===== src/rtl/rv32i_types.sv =====
// rv32i_types: shared word type plus the branch-predictor update controller's state and FIFO entry types.
package rv32i_types;
    typedef logic [31:0] rv32i_word;
    typedef enum logic [1:0] {BPC_INIT, BPC_SWEEP, BPC_RUN} bpc_state_t;
    typedef struct packed {
        rv32i_word pc;
        logic      br_en;
    } bpc_entry_t;
endpackage


===== src/rtl/bp_upd_fifo.sv =====
// bp_upd_fifo: pending predictor-update queue; the head is registered storage, so a push is never visible in the same cycle.
module bp_upd_fifo
    import rv32i_types::*;
#(
    parameter int DEPTH = 4
) (
    input  logic       clk,
    input  logic       rst,
    input  logic       push,
    input  logic       pop,
    input  logic       clear,
    input  bpc_entry_t din,
    output logic       full,
    output logic       empty,
    output bpc_entry_t head
);
    localparam int AW = $clog2(DEPTH);
    logic [AW-1:0] wr_ptr, rd_ptr;
    logic [AW:0] count;
    bpc_entry_t mem [DEPTH];
    assign full  = count == (AW+1)'(DEPTH);
    assign empty = count == '0;
    assign head  = mem[rd_ptr];
    always_ff @(posedge clk or negedge rst) begin
        if (!rst) begin
            wr_ptr <= '0;
            rd_ptr <= '0;
            count  <= '0;
        end else if (clear) begin
            wr_ptr <= '0;
            rd_ptr <= '0;
            count  <= '0;
        end else begin
            wr_ptr <= push ? wr_ptr + AW'(1) : wr_ptr;
            rd_ptr <= pop ? rd_ptr + AW'(1) : rd_ptr;
            count  <= count + (AW+1)'(push) - (AW+1)'(pop);
        end
    end
    always_ff @(posedge clk) begin
        if (push && !clear) mem[wr_ptr] <= din;
    end
endmodule


===== src/rtl/bp_update_ctrl.sv =====
// bp_update_ctrl: arbitrates the branch predictor's single write port between the init sweep and buffered training updates.
module bp_update_ctrl
    import rv32i_types::*;
#(
    parameter int DEPTH       = 4,
    parameter int S_ROW_IDX   = 5,
    parameter int S_PC_OFFSET = 2
) (
    input  logic        clk,
    input  logic        rst,
    input  logic        res_valid,
    output logic        res_ready,
    input  logic [31:0] res_pc,
    input  logic        res_br_en,
    input  logic        res_pred_taken,
    input  logic        upd_hold,
    input  logic        flush_req,
    output logic        flush_busy,
    output logic        bp_update,
    output logic        bp_init,
    output logic [31:0] bp_waddr,
    output logic        bp_br_en,
    output logic [31:0] branch_cnt,
    output logic [31:0] mispred_cnt
);
    bpc_state_t state;
    logic [S_ROW_IDX-1:0] row;
    logic run, full, empty, push, pop, clear;
    bpc_entry_t head;
    assign run        = state == BPC_RUN;
    assign flush_busy = state == BPC_SWEEP;
    assign res_ready  = run && !full && !flush_req;
    assign push       = res_valid && res_ready;
    assign pop        = run && !empty && !upd_hold;
    assign clear      = run && flush_req;
    assign bp_update  = flush_busy || pop;
    assign bp_init    = flush_busy;
    assign bp_br_en   = pop && head.br_en;
    assign bp_waddr   = flush_busy ? 32'(row) << S_PC_OFFSET : pop ? head.pc : '0;
    bp_upd_fifo #(.DEPTH(DEPTH)) u_fifo (
        .clk  (clk),
        .rst  (rst),
        .push (push),
        .pop  (pop),
        .clear(clear),
        .din  ('{pc: res_pc, br_en: res_br_en}),
        .full (full),
        .empty(empty),
        .head (head)
    );
    // The sweep cannot be restarted by flush_req; only the final row hands over to RUN.
    always_ff @(posedge clk or negedge rst) begin
        if (!rst) begin
            state       <= BPC_INIT;
            row         <= '0;
            branch_cnt  <= '0;
            mispred_cnt <= '0;
        end else begin
            state <= state == BPC_INIT ? BPC_SWEEP
                   : flush_busy        ? (row == '1 ? BPC_RUN : BPC_SWEEP)
                   : clear             ? BPC_SWEEP : BPC_RUN;
            row   <= flush_busy ? row + S_ROW_IDX'(1) : '0;
            if (push) begin
                branch_cnt  <= branch_cnt + 32'd1;
                mispred_cnt <= mispred_cnt + 32'(res_br_en != res_pred_taken);
            end
        end
    end
endmodule


===== config.mk =====
export PLATFORM = ihp-sg13g2
export DESIGN_NAME = bp_update_ctrl
export DESIGN_NICKNAME = d
export VERILOG_FILES = /design/src/rtl/rv32i_types.sv /design/src/rtl/bp_upd_fifo.sv /design/src/rtl/bp_update_ctrl.sv
export SDC_FILE = /design/constraint.sdc
export NUM_CORES = 1
export LEC_CHECK = 0
export BUFFER_PORTS_ARGS = -buffer_cell sg13g2_buf_2
export CORE_MARGIN = 20
export CORE_UTILIZATION = 30
export CTS_CLUSTER_SIZE = 7
export DETAILED_ROUTE_END_ITERATION = 10
export PLACE_DENSITY = 0.48
export SYNTH_ARGS = -nofsm -noshare
export SYNTH_HDL_FRONTEND = slang
export SYNTH_SLANG_ARGS = --single-unit
export TNS_END_PERCENT = 20

===== constraint.sdc =====
create_clock -name clk -period 2.07 [get_ports clk]
set_clock_uncertainty 0.2 [all_clocks]
set_input_delay 0.3105 -clock clk [delete_from_list [all_inputs] [get_ports clk]]
set_output_delay 0.3105 -clock clk [all_outputs]
set_load 0.02 [all_outputs]

===== ihp-sg13g2_excerpts/config.mk =====
# From ihp-sg13g2/config.mk (excerpt)
# A value set with ?= is a default, which the design's own settings replace.
export DONT_USE_CELLS += \
sg13g2_lgcp_1 \
sg13g2_sighold \
sg13g2_slgcp_1 \
sg13g2_dfrbp_2
export IO_PLACER_V ?= Metal2
export IO_PLACER_H ?= Metal3
export MIN_ROUTING_LAYER    ?= Metal2
export MAX_ROUTING_LAYER    ?= Metal5

===== ihp-sg13g2_excerpts/tech.lef =====
# From ihp-sg13g2/lef/sg13g2_tech.lef (excerpt)
LAYER Metal2
  TYPE ROUTING ;
  DIRECTION VERTICAL ;
  PITCH 0.48 ;
  WIDTH 0.20 ;
END Metal2
LAYER Metal3
  TYPE ROUTING ;
  DIRECTION HORIZONTAL ;
  PITCH 0.42 ;
  WIDTH 0.20 ;
END Metal3
LAYER Metal4
  TYPE ROUTING ;
  DIRECTION VERTICAL ;
  PITCH 0.48 ;
  WIDTH 0.20 ;
END Metal4
LAYER Metal5
  TYPE ROUTING ;
  DIRECTION HORIZONTAL ;
  PITCH 0.42 ;
  WIDTH 0.20 ;
END Metal5
# From ihp-sg13g2/lef/sg13g2_stdcell.lef (excerpt)
SITE CoreSite
  CLASS CORE ;
  SIZE 0.48 BY 3.78 ;
END CoreSite

===== ihp-sg13g2_excerpts/setRC.tcl =====
# From ihp-sg13g2/setRC.tcl (excerpt)
# kohm/um and pF/um, for estimates until the routed wires are extracted.
set_layer_rc -layer Metal2 -resistance 2.53519E-03 -capacitance 1.69121E-04
set_layer_rc -layer Metal3 -resistance 1.54329E-03 -capacitance 1.82832E-04
set_layer_rc -layer Metal4 -resistance 6.31424E-04 -capacitance 1.66454E-04
set_layer_rc -layer Metal5 -resistance 6.84051E-04 -capacitance 8.57431E-05
set_wire_rc -signal -resistance 2.07259E-03 -capacitance 1.73072E-04
set_wire_rc -clock -resistance 2.48603E-03 -capacitance 1.44812E-04

===== ihp-sg13g2_excerpts/cells.lib =====
/* Excerpt of the cell library that the flow read, with its values unchanged. Cells: for some kinds
   of gate, the type with the most total area after synthesis (run 1). It also covers part of the
   worst setup path after layout (run 1). Some of that path's arcs have their delay table, with only
   the index points near the path's slews and loads. Of an arc's conditions, only those that set its
   delay on the path are kept. Further tables are examples, with their first few index points only.
   Other cells, attributes and tables are omitted. */
/* ihp-sg13g2/lib/sg13g2_stdcell_typ_1p20V_25C.lib */
library (sg13g2_stdcell_typ_1p20V_25C) {
  delay_model : table_lookup;
  capacitive_load_unit (1,pf);
  leakage_power_unit : "1pW";
  time_unit : "1ns";
  voltage_unit : "1V";
  input_threshold_pct_fall : 50;
  input_threshold_pct_rise : 50;
  nom_temperature : 25;
  nom_voltage : 1.2;
  output_threshold_pct_fall : 50;
  output_threshold_pct_rise : 50;
  slew_lower_threshold_pct_fall : 20;
  slew_lower_threshold_pct_rise : 20;
  slew_upper_threshold_pct_fall : 80;
  slew_upper_threshold_pct_rise : 80;
  operating_conditions (sg13g2_stdcell_typ_1p20V_25C) {
    process : 1;
    temperature : 25;
    voltage : 1.2;
  }
  lu_table_template (TIMING_DELAY_7x7ds1) {
    variable_1 : input_net_transition;
    variable_2 : total_output_net_capacitance;
  }
  power_lut_template (passive_POWER_7x1ds1) {
    variable_1 : input_transition_time;
  }
  cell (sg13g2_and2_1) {
    area : 9.072;
    cell_leakage_power : 137.61;
    pin (X) {
      direction : "output";
      function : "(A*B)";
      max_capacitance : 0.3;
    }
    pin (A) {
      direction : "input";
      capacitance : 0.00254256;
    }
    pin (B) {
      direction : "input";
      capacitance : 0.00253612;
    }
  }
  cell (sg13g2_buf_2) {
    area : 9.072;
    pin (X) {
      direction : "output";
      function : "A";
      max_capacitance : 0.6;
      timing () {
        related_pin : "A";
        timing_sense : positive_unate;
        timing_type : combinational;
        cell_fall (TIMING_DELAY_7x7ds1) {
          index_1 ("0.0186, 0.0966");
          index_2 ("0.001, 0.0468, 0.078");
          values ( \
            "0.0610477, 0.122568, 0.157706", \
            "0.0973287, 0.160149, 0.195372" \
          );
        }
      }
    }
    pin (A) {
      direction : "input";
      capacitance : 0.00261926;
    }
  }
  cell (sg13g2_buf_4) {
    area : 14.5152;
    pin (X) {
      direction : "output";
      function : "A";
      max_capacitance : 1.2;
      timing () {
        related_pin : "A";
        timing_sense : positive_unate;
        timing_type : combinational;
        cell_rise (TIMING_DELAY_7x7ds1) {
          index_1 ("0.0966, 0.174, 0.3294, 0.6408");
          index_2 ("0.001, 0.0936");
          values ( \
            "0.112562, 0.189354", \
            "0.142069, 0.221334", \
            "0.186016, 0.270647", \
            "0.250398, 0.343617" \
          );
        }
      }
    }
    pin (A) {
      direction : "input";
      capacitance : 0.00370215;
    }
  }
  cell (sg13g2_dfrbpq_1) {
    area : 48.9888;
    cell_leakage_power : 510.516;
    pin (Q) {
      direction : "output";
      function : "IQ";
      max_capacitance : 0.3;
    }
    pin (CLK) {
      direction : "input";
      capacitance : 0.00276968;
      internal_power () {
        rise_power (passive_POWER_7x1ds1) {
          index_1 ("0.0186, 0.0966");
          values ( \
            "0.0110468, 0.0106605" \
          );
        }
      }
    }
    pin (D) {
      direction : "input";
      capacitance : 0.00141962;
    }
    pin (RESET_B) {
      direction : "input";
      capacitance : 0.00508666;
    }
    ff (IQ,IQN) {
      clear : "RESET_B'";
      clocked_on : "CLK";
      next_state : "D";
    }
  }
  cell (sg13g2_dlygate4sd3_1) {
    area : 16.3296;
    pin (X) {
      direction : "output";
      function : "A";
      max_capacitance : 0.3;
      timing () {
        related_pin : "A";
        timing_sense : positive_unate;
        timing_type : combinational;
        cell_fall (TIMING_DELAY_7x7ds1) {
          index_1 ("0.0186, 0.0966");
          index_2 ("0.001, 0.0234");
          values ( \
            "0.35893, 0.437052", \
            "0.402075, 0.480173" \
          );
        }
      }
    }
    pin (A) {
      direction : "input";
      capacitance : 0.00150175;
    }
  }
  cell (sg13g2_mux2_1) {
    area : 18.144;
    cell_leakage_power : 246.339;
    pin (X) {
      direction : "output";
      function : "(!S*A0)+(S*A1)";
      max_capacitance : 0.3;
      timing () {
        related_pin : "S";
        timing_sense : negative_unate;
        timing_type : combinational;
        when : "(A0 * !A1)";
        cell_fall (TIMING_DELAY_7x7ds1) {
          index_1 ("0.0186, 0.0966, 0.174, 0.3294");
          index_2 ("0.001, 0.0234, 0.039");
          values ( \
            "0.138607, 0.204684, 0.240811", \
            "0.171992, 0.237997, 0.274246", \
            "0.193266, 0.259153, 0.295551", \
            "0.223782, 0.289763, 0.326061" \
          );
        }
      }
    }
    pin (A0) {
      direction : "input";
      capacitance : 0.00278055;
    }
    pin (A1) {
      direction : "input";
      capacitance : 0.00288461;
    }
    pin (S) {
      direction : "input";
      capacitance : 0.00505031;
    }
  }
  cell (sg13g2_nand2_2) {
    area : 10.8864;
    pin (Y) {
      direction : "output";
      function : "!(A*B)";
      max_capacitance : 0.6;
      timing () {
        related_pin : "B";
        timing_sense : negative_unate;
        timing_type : combinational;
        cell_fall (TIMING_DELAY_7x7ds1) {
          index_1 ("0.0966, 0.174");
          index_2 ("0.001, 0.0468");
          values ( \
            "0.0573555, 0.170153", \
            "0.0707263, 0.201703" \
          );
        }
      }
    }
    pin (A) {
      direction : "input";
      capacitance : 0.00559162;
    }
    pin (B) {
      direction : "input";
      capacitance : 0.00571313;
    }
  }
  cell (sg13g2_nand3_1) {
    area : 9.072;
    cell_leakage_power : 87.1848;
    pin (Y) {
      direction : "output";
      function : "!(A*B*C)";
      max_capacitance : 0.3;
    }
    pin (A) {
      direction : "input";
      capacitance : 0.00287977;
    }
    pin (B) {
      direction : "input";
      capacitance : 0.00300949;
    }
    pin (C) {
      direction : "input";
      capacitance : 0.00297917;
    }
  }
  cell (sg13g2_nor3_1) {
    area : 9.072;
    pin (Y) {
      direction : "output";
      function : "!(A+B+C)";
      max_capacitance : 0.3;
      timing () {
        related_pin : "C";
        timing_sense : negative_unate;
        timing_type : combinational;
        cell_rise (TIMING_DELAY_7x7ds1) {
          index_1 ("0.0186, 0.0966");
          index_2 ("0.001, 0.0234");
          values ( \
            "0.05497, 0.255903", \
            "0.079928, 0.28532" \
          );
        }
      }
    }
    pin (A) {
      direction : "input";
      capacitance : 0.00301098;
    }
    pin (B) {
      direction : "input";
      capacitance : 0.00302226;
    }
    pin (C) {
      direction : "input";
      capacitance : 0.00289876;
    }
  }
  cell (sg13g2_or2_1) {
    area : 9.072;
    pin (X) {
      direction : "output";
      function : "(A+B)";
      max_capacitance : 0.3;
      timing () {
        related_pin : "B";
        timing_sense : positive_unate;
        timing_type : combinational;
        cell_fall (TIMING_DELAY_7x7ds1) {
          index_1 ("0.0966, 0.174");
          index_2 ("0.001, 0.0234, 0.039");
          values ( \
            "0.117977, 0.183621, 0.219802", \
            "0.140645, 0.207804, 0.244218" \
          );
        }
      }
    }
    pin (A) {
      direction : "input";
      capacitance : 0.00246875;
    }
    pin (B) {
      direction : "input";
      capacitance : 0.00229712;
    }
  }
  cell (sg13g2_xnor2_1) {
    area : 14.5152;
    cell_leakage_power : 194.767;
    pin (Y) {
      direction : "output";
      function : "!(A^B)";
      max_capacitance : 0.3;
    }
    pin (A) {
      direction : "input";
      capacitance : 0.00562179;
    }
    pin (B) {
      direction : "input";
      capacitance : 0.00508831;
    }
  }
}

Cells and area after synthesis (run 1), for the excerpt's cell types
- cells by type (library cell ; number ; total area (µm²)):
    dfrbpq_1 ; 210 ; 10287.6
    mux2_1 ; 133 ; 2413.2
    xnor2_1 ; 50 ; 725.8
    and2_1 ; 32 ; 290.3
    nand3_1 ; 27 ; 244.9
    nor3_1 ; 22 ; 199.6
    buf_4 ; 9 ; 130.6
    buf_2 ; 14 ; 127.0
    or2_1 ; 2 ; 18.1
    nand2_2 ; 1 ; 10.9
    other types (25) ; 207 ; 3029.9
    total ; 707 ; 17477.9

Worst setup path after layout (run 1), arc by arc
Extracted parasitics: loads include the wires, and delays are computed at the effective capacitance, not at the whole load.
- path kind: input to register
- input arrival: 0.3105 ns
- arc by arc (library cell ; arc ; transitions ; input wire delay (ns) ; slew at the input (ns) ; fanout ; load (pF) ; arc delay (ns)):
    dlygate4sd3_1 ; A to X ; fall to fall ; 0.0001 ; 0.0002 ; 1 ; 0.0046 ; 0.3614
    buf_2 ; A to X ; fall to fall ; 0.0000 ; 0.0414 ; 5 ; 0.0253 ; 0.1043
    nor2b_1 ; A to Y ; fall to rise ; 0.0001 ; 0.0509 ; 2 ; 0.0171 ; 0.1437
    nand2_2 ; B to Y ; rise to fall ; 0.0003 ; 0.1574 ; 6 ; 0.0277 ; 0.1418
    or2_1 ; B to X ; fall to fall ; 0.0002 ; 0.1133 ; 3 ; 0.0144 ; 0.1622
    nor3_1 ; C to Y ; fall to rise ; 0.0002 ; 0.0618 ; 2 ; 0.0128 ; 0.1763
    buf_4 ; A to X ; rise to rise ; 0.0002 ; 0.1938 ; 8 ; 0.0634 ; 0.2002
    buf_2 ; A to X ; rise to rise ; 0.0027 ; 0.0823 ; 7 ; 0.0474 ; 0.1578
    mux2_1 ; S to X ; rise to fall ; 0.0011 ; 0.1034 ; 1 ; 0.0019 ; 0.1765
- arrival: 1.9394 ns
- data required time: 2.0407 ns
- setup slack: 0.1012 ns

==> results_dict.tcl, run 1 <==
set metrics [dict create \
    grt_pass1_vias 6702 \
    finalSetupViolations 0 \
    nFillCells 3490 \
    crit_top_cell "buf_2" \
    drv_cap 0 \
    p_per_area_nw_per_um2 575 \
    hp-class "input port to flop" \
    io_buffers 139 \
    design_area_um2 21600 \
    io_pins 140 \
    final_common_cell "dfrbpq_1" \
    clockBufferDepth 3 \
    path_delay_family "buffers and inverters" \
    dp_hpwl_mm 24.3 \
    path_cells "dlygate4sd3_1, buf_2, nor2b_1, nand2_2, or2_1, nor3_1, buf_4, buf_2, mux2_1" \
    first_pass_iters 4 \
    numCtsBuffers 39 \
    gp_congestion 0.530 \
    ant_nets 0 \
    path_max_fanout 8 \
    worstPathArrival_ps 1940 \
    final_cell_mix "dfrbpq_1, buf_2, mux2_1, tiehi, xnor2_1" \
    finalCritPeriodShare_pct 95.1 \
    ir_drop_uv 10600 \
    clock_latency_ps 290 \
    dpl_cell_area_um2 19900 \
    num_antenna_cells 0 \
    nWellTaps 0 \
    cp-end-kind "flop" \
    cp_data_required_time_ps 2040 \
    slowest_stage "dlygate4sd3_1" \
    die_w_um 281 \
    wirelength_mm 32.5 \
    slew_viol_final 0 \
    timing.rr.start "state[1]$_DFF_PN0_" \
    multi_input_area_um2 6530 \
    synth-warning-count 1 \
    final_nets 1081 \
    clk_pin_slew_worst_paths_ps 20 \
    drt_first_iter_violations 205 \
    fin_crit_ps 1970 \
    yosys-top-cells-area "dfrbpq_1, mux2_1, mux4_1" \
    avgSynthCellArea_um2 24.7 \
    grt_pass1_wl_mm 48.9 \
    use_metal3_pct 9.74 \
    antenna_found_initial 0 \
    grt_util_metal4_pct 0 \
    rsz0062_at_grt "no" \
    cts_tree "built" \
    die_h_um 281 \
    drv_fanout 0 \
    r2r_slack_ps 360 \
    seqCellArea_um2 10300 \
    grt_max_degree 9 \
    yosysSeqAreaShare_pct 58.9 \
    hp-start "res_pc[17]" \
    final_core_util_pct 37.6 \
    crit_path_start_kind "input port" \
    fmax_mhz 508 \
    worst_slew_pin_slew_ps 401 \
    wl_per_cell_um 31.2 \
    setup-tns-final_ps 0 \
    htree_levels 3 \
    busiest_layer "Metal2" \
    synth_top_cell_by_area "dfrbpq_1" \
    drc 0 \
    grt_use_total_pct 5.41 \
    p_leak_nw 2380 \
    core_um2 57400 \
    use_metal2_pct 12.1 \
    timing.critical_path.buf_inv 4 \
    drive_above_1_share_pct 21.7 \
    outcome "finished clean" \
    cts_sinks 210 \
    critical_path.startpoint "flush_req" \
    syn2layout_area_growth_pct 23.6 \
    relSlewSlack_pct 84.0 \
    grt.overflow.total 0 \
    rows 63 \
    worst_path_largest_cell_delay_ps 360 \
    vias 5889 \
    post_synth_num_cell_types 35 \
    finalHoldViolCount 0 \
    postSynthCellCount 707 \
    dieArea_um2 79200 \
    cts-root-buf "buf_8" \
    synth-seq-cells 210 \
    via_per_inst 5.65 \
    initial_core_util_pct 30.5 \
    crit_type "input port to flop" \
    synth_area_um2 17500 \
    synth.top_cell.area_share_pct 58.9 \
]
-- power by group --
part / switching (W) / internal [W]
clock network: 0.00127 / 0.00256
logic: 0.000660 / 0.00116
registers: 0.000296 / 0.00648
total: 0.00222 / 0.0102
-- Yosys cell counts, drive strengths merged --
library cell and n:
xor2 23, dfrbpq 210, o21ai 5, nand2b 3, and4 7, a21o 1
nand3 27, nor4 5, a221oi 3, nor3 24, nor2b 2, and3 6
nor2 19, mux2 133, a21oi 1, buf 50, and2 32, xnor2 50
mux4 33, or4 2, tiehi 1, or2 2, nand3b 1, a22oi 5
inv 21, nand2 24, nand4 17
-- layout make-up --
| cell class | instances | area share, % |
|---|---|---|
| Timing Repair Buffer | 213 | 9.45 |
| Tie cell | 132 | 4.44 |
| Inverter | 21 | 0.529 |
| Multi-Input combinational cell | 425 | 30.2 |
| Sequential cell | 210 | 47.6 |
| Clock buffer | 41 | 7.70 |
-- what timing repair did --
item                       CTS  global route
gates resized for setup      1             6
setup endpoints to repair    8            64
setup buffers                0             1
pin swaps                    0             1
hold endpoints to repair     1             0
hold buffers                 1             0
-- path summary, 6_finish.rpt --
path / to / depth (start not counted)
min: u_fifo.mem[3][18]$_DFFE_PP_ / 2
min reg2reg: mispred_cnt[31]$_DFFE_PN0P_ / 1
max: u_fifo.mem[0][24]$_DFFE_PP_ / 9
min in group asynchronous: mispred_cnt[31]$_DFFE_PN0P_ / 1
max reg2reg: u_fifo.mem[0][24]$_DFFE_PP_ / 7
max in group asynchronous: branch_cnt[16]$_DFFE_PN0P_ / 3
-- stage by stage --
step	hold WS [ps]	cells	setup slack, ps	power (W)
6_report	40.1	1042	101	0.0124
5_1_grt	4.30	1042	2.59	0.0129
4_1_cts	9.32	1041	16.9	0.0125
3_5_place_dp	69.0	999	146	0.00867
3_3_place_gp	66.5	999	135	0.00868
2_1_floorplan	83.1	838	463	0.00815
-- flip-flops by register name (all words and copies together), names as in the netlist --
register	flops
u_fifo.mem	132
branch_cnt	32
mispred_cnt	32
row	5
u_fifo.count	3
state	2
u_fifo.rd_ptr	2
u_fifo.wr_ptr	2
-- kinds of logic (layout without fill, tap and decap cells) --
kind of cell | count (synthesis) | after routing | synth area share (%)
compound gates | 15 | 15 | 0.944
xor+xnor | 73 | 73 | 6.06
buf+inv | 71 | 275 | 3.81
flops | 210 | 210 | 58.9
mux | 166 | 166 | 21.0
other cells | 1 | 132 | 0.0415
simple gates | 171 | 171 | 9.28
-- routing by layer --
| layer | up-vias | routed length, um |
|---|---|---|
| Metal4 | 0 | 55 |
| Metal5 | - | 0 |
| Metal3 | 10 | 16100 |
| Metal1 | 3239 | - |
| Metal2 | 2640 | 16300 |
Note: power is estimated with default switching activity, not from simulation.
==> run 2, diff against run 1 <==
CELL_PAD_IN_SITES_DETAIL_PLACEMENT = 0   (was default)
CELL_PAD_IN_SITES_GLOBAL_PLACEMENT = 1   (was default)
PLACE_DENSITY = default   (was 0.48)
PLACE_DENSITY_LB_ADDON = 0.1   (was default)
==> run 2 against run 1 <==
Sequential cell count unchanged. Largest cell class unchanged. Die area unchanged. Critical path depth unchanged.
==> results_dict.tcl, run 2 (same netlist as run 1, synthesis figures left out) <==
set metrics [dict create \
    wl_metal2_mm 16.7 \
    finalCritPeriodShare_pct 92.7 \
    fin_crit_ps 1920 \
    core_um2 57400 \
    grt_use_total_pct 5.47 \
    finalSetupViolations 0 \
    cts_sinks 210 \
    wirelength_mm 32.9 \
    vias 5873 \
    cp_data_required_time_ps 2040 \
    largest_register_ffs 132 \
    clk_pin_slew_worst_paths_ps 20 \
    die_h_um 281 \
    finalHoldViolCount 0 \
    cts-root-buf "buf_8" \
    grt_pass1_wl_mm 49.4 \
    final_cell_mix "dfrbpq_1, buf_2, mux2_1, tiehi, xnor2_1" \
    slew_viol_final 0 \
    dieArea_um2 79200 \
    outcome "finished clean" \
    final_common_cell "dfrbpq_1" \
    ant_nets 0 \
    rsz0062_at_grt "no" \
    rows 63 \
    die_w_um 281 \
    grt_pass1_vias 6582 \
    crit_type "input port to flop" \
    path_max_fanout 8 \
    hp-class "input port to flop" \
    highest_layer "Metal4" \
    drive_above_1_share_pct 21.1 \
    drv_cap 0 \
    drc 0 \
    regMostFlops "u_fifo.mem" \
    io_pins 140 \
    io_buffers 139 \
    initial_core_util_pct 30.5 \
    drt_first_iter_violations 162 \
    clock_latency_ps 290 \
    relSlewSlack_pct 85.1 \
    nWellTaps 0 \
    grt.overflow.total 0 \
    ir_drop_uv 6760 \
    drv_fanout 0 \
    wl_metal3_mm 16.2 \
    clockBufferDepth 3 \
    htree_levels 3 \
    worstPathArrival_ps 1890 \
    fmax_mhz 521 \
    top_regs "u_fifo.mem: 132 flops, branch_cnt: 32 flops, mispred_cnt: 32 flops" \
    wl_per_cell_um 31.7 \
    cts_tree "built" \
    via_per_inst 5.66 \
    setup-tns-final_ps 0 \
    p_leak_nw 2380 \
    finalPower_w 0.0124 \
    numCtsBuffers 39 \
    final_nets 1077 \
    antenna_found_initial 0 \
    dp_hpwl_mm 24.4 \
    postCtsSetupBuffers 0 \
    crit_path_start_kind "input port" \
    worst_slew_pin_slew_ps 373 \
    num_antenna_cells 0 \
    p_per_area_nw_per_um2 578 \
    grt_max_degree 9 \
    dr_wl_metal4_um 16 \
    syn2layout_area_growth_pct 23.0 \
    gp_congestion 0.538 \
    cp-end-kind "flop" \
    first_pass_iters 4 \
]
==> run 2: cell types whose count changed in the layout (fill, tap and decap cells not counted) <==
| cell | delta |
|---|---|
| buf_1 | +2 |
| nor3_2 | +1 |
| dlygate4sd3_1 | +1 |
| nor2_1 | +1 |
| nor3_1 | -1 |
| buf_8 | -4 |
| nor2_2 | -1 |
| buf_4 | -3 |
==> run 2: routing by layer <==
metal   up-vias  global-route usage (%)
Metal1     3236                       -
Metal2     2631                    12.2
Metal3        6                    9.85
Metal4        0                       0
Metal5        -                       0
==> run 2: final timing paths <==
path                                                   from                          end  slack [ps]  cells after the start
worst min register to register  mispred_cnt[31]$_DFFE_PN0P_  mispred_cnt[31]$_DFFE_PN0P_          70                      1
max in group asynchronous                               rst    branch_cnt[5]$_DFFE_PN0P_         670                      5
min in group asynchronous                               rst  mispred_cnt[26]$_DFFE_PN0P_         380                      2
worst max-delay path                              flush_req  u_fifo.mem[0][14]$_DFFE_PP_         150                      9
worst min-delay path                              res_pc[6]   u_fifo.mem[3][7]$_DFFE_PP_          40                      2
worst max register to register    branch_cnt[9]$_DFFE_PN0P_   branch_cnt[22]$_DFFE_PN0P_         310                      6
==> run 2: layout make-up <==
class                   instances  area, um2
flip-flops and latches        210      10300
multi-input cells             425       6530
inverters                      21        114
clock buffers                  41       1660
tie cells                     132        958
fillers                      3506      35900
repair buffers                209       1930
==> run 2: metrics by stage <==
stage          setup WS (ps)  hold WS, ps  std cells  util, %  instance area (um2)
2_1_floorplan            463         83.1        838        -                18400
3_3_place_gp             122         64.9        995     34.5                19800
3_5_place_dp             141         69.0        995     34.5                19800
4_1_cts                 15.6         8.00       1038     37.4                21500
5_1_grt                 44.0         7.58       1038     37.5                21500
6_report                 152         41.1       1038     37.5                21500
==> run 2: repair_timing <==
action,CTS,global route
hold buffers,2,0
gates resized for setup,0,6
hold endpoints to repair,2,0
endpoints found under the setup margin,0,35
==> run 2: where the power goes <==
group          switching (W)  internal, W
clock                0.00127      0.00256
combinational       0.000652      0.00115
sequential          0.000319      0.00648
total                0.00224       0.0102
==> run 2: worst max-delay path, stage by stage <==
cell,delay [ps]
dlygate4sd3_1,370
buf_2,100
nor2b_1,130
nand2_2,120
or2_1,200
nor3_2,120
buf_2,170
buf_2,180
mux2_1,190
==> run 3, diff against run 2 <==
CORE_MARGIN = default   (was 20)
==> run 3 against run 2 <==
Count of clock-buffer cells in the layout unchanged. Combinational power barely moved. Setup slack got worse by 70 ps. Sequential power barely moved. Maximum frequency shrank 3.5%. Sequential share of layout area decreased by 0.19 points. Final area rose by 0.37%. Largest power group unchanged.
==> results_dict.tcl, run 3 (same netlist as run 1, synthesis figures left out) <==
set metrics [dict create \
    core_um2 57400 \
    wl_per_cell_um 31.4 \
    grt.overflow.total 0 \
    min_path_cells 2 \
    final_cell_mix "dfrbpq_1, buf_2, mux2_1, tiehi, buf_1" \
    drv_cap 0 \
    p_per_area_nw_per_um2 575 \
    regMostFlops "u_fifo.mem" \
    worst_slew_pin_slew_ps 382 \
    vias 5972 \
    finalSetupViolations 0 \
    final_nets 1086 \
    io_pins 140 \
    drv_fanout 0 \
    grt_pass1_vias 6685 \
    clock_latency_ps 290 \
    setup-tns-final_ps 0 \
    hp-class "input port to flop" \
    crit_path_start_kind "input port" \
    finalHoldViolCount 0 \
    die_h_um 276 \
    syn2layout_area_growth_pct 23.4 \
    htree_levels 3 \
    num_antenna_cells 0 \
    largest_register_ffs 132 \
    relSlewSlack_pct 84.8 \
    dr_wl_metal4_um 156 \
    first_pass_iters 4 \
    numCtsBuffers 39 \
    drive_above_1_share_pct 20.2 \
    ant_nets 0 \
    cts_tree "built" \
    slew_viol_final 0 \
    wl_metal3_mm 16.1 \
    dieArea_um2 76400 \
    ir_drop_uv 16500 \
    cp_data_required_time_ps 2030 \
    top_regs "u_fifo.mem: 132 flops, branch_cnt: 32 flops, mispred_cnt: 32 flops" \
    die_w_um 276 \
    dp_hpwl_mm 24.4 \
    cts-root-buf "buf_8" \
    rows 63 \
    highest_layer "Metal5" \
    antenna_found_initial 0 \
    final_common_cell "dfrbpq_1" \
    nWellTaps 0 \
    wirelength_mm 32.8 \
    grt_use_total_pct 5.68 \
    rsz0062_at_grt "no" \
    initial_core_util_pct 30.5 \
    drc 0 \
    p_leak_nw 2370 \
    worstPathArrival_ps 1950 \
    clk_pin_slew_worst_paths_ps 30 \
    io_buffers 139 \
    final_core_util_pct 37.6 \
    gp_congestion 0.494 \
    clockBufferDepth 3 \
    cts_sinks 210 \
    reg2regPathDepth 7 \
    fin_crit_ps 1990 \
    finalCritPeriodShare_pct 96.1 \
    via_per_inst 5.70 \
    drt_first_iter_violations 156 \
    crit_type "input port to flop" \
    outcome "finished clean" \
    wl_metal2_mm 16.6 \
    grt_pass1_wl_mm 49.8 \
    grt_max_degree 9 \
    path_max_fanout 8 \
    fmax_mhz 503 \
    cp-end-kind "flop" \
]
==> run 3: layout make-up <==
class                   count  area [um2]
tie cells                 132         958
clock buffers              41        1660
flip-flops and latches    210       10300
multi-input cells         425        6520
fillers                  3514       35800
repair buffers            218        2030
inverters                  21         114
==> run 3: critical path, stage by stage <==
cell and delay [ps]:
dlygate4sd3_1 360, buf_2 100, nor2b_1 120, nand2_2 140
buf_1 130, or4_2 350, buf_1 140, nor4_1 160
xor2_1 140
==> run 3: routing by layer <==
layer / track usage (%) / vias up
Metal1: - / 3253
Metal2: 13.0 / 2696
Metal3: 9.95 / 21
Metal4: 0.0339 / 2
Metal5: 0 / -
==> run 3: worst paths after layout <==
| kind | from | endpoint | slack, ps |
|---|---|---|---|
| min | res_pc[12] | u_fifo.mem[2][13]$_DFFE_PP_ | 40 |
| max reg2reg | state[1]$_DFF_PN0_ | mispred_cnt[17]$_DFFE_PN0P_ | 310 |
| min in group asynchronous | rst | mispred_cnt[10]$_DFFE_PN0P_ | 50 |
| min reg2reg | mispred_cnt[31]$_DFFE_PN0P_ | mispred_cnt[31]$_DFFE_PN0P_ | 80 |
| max in group asynchronous | rst | mispred_cnt[20]$_DFFE_PN0P_ | 1070 |
| max | flush_req | mispred_cnt[17]$_DFFE_PN0P_ | 80 |
==> run 3: through the flow <==
step	instances	power [W]	area, um2	hold WS, ps	setup slack [ps]
6_report	1047	0.0124	21600	40.2	81.3
5_1_grt	1047	0.0129	21600	1.54	0.969
4_1_cts	1044	0.0125	21500	6.29	65.1
3_5_place_dp	1002	0.00864	19900	72.2	123
3_3_place_gp	1002	0.00865	19900	68.9	136
2_1_floorplan	838	0.00815	18400	83.1	463
==> run 3: repair_timing <==
item                                    in CTS  in global routing
hold endpoints to repair                     1                  1
endpoints found under the setup margin       0                 26
setup buffers                                0                  2
gates resized for setup                      0                  2
hold buffers                                 1                  1
==> run 3: power breakdown <==
group | total (W) | internal [W] | switching [W]
logic | 0.00179 | 0.00113 | 0.000659
registers | 0.00678 | 0.00648 | 0.000300
clock network | 0.00384 | 0.00256 | 0.00127
total | 0.0124 | 0.0102 | 0.00223
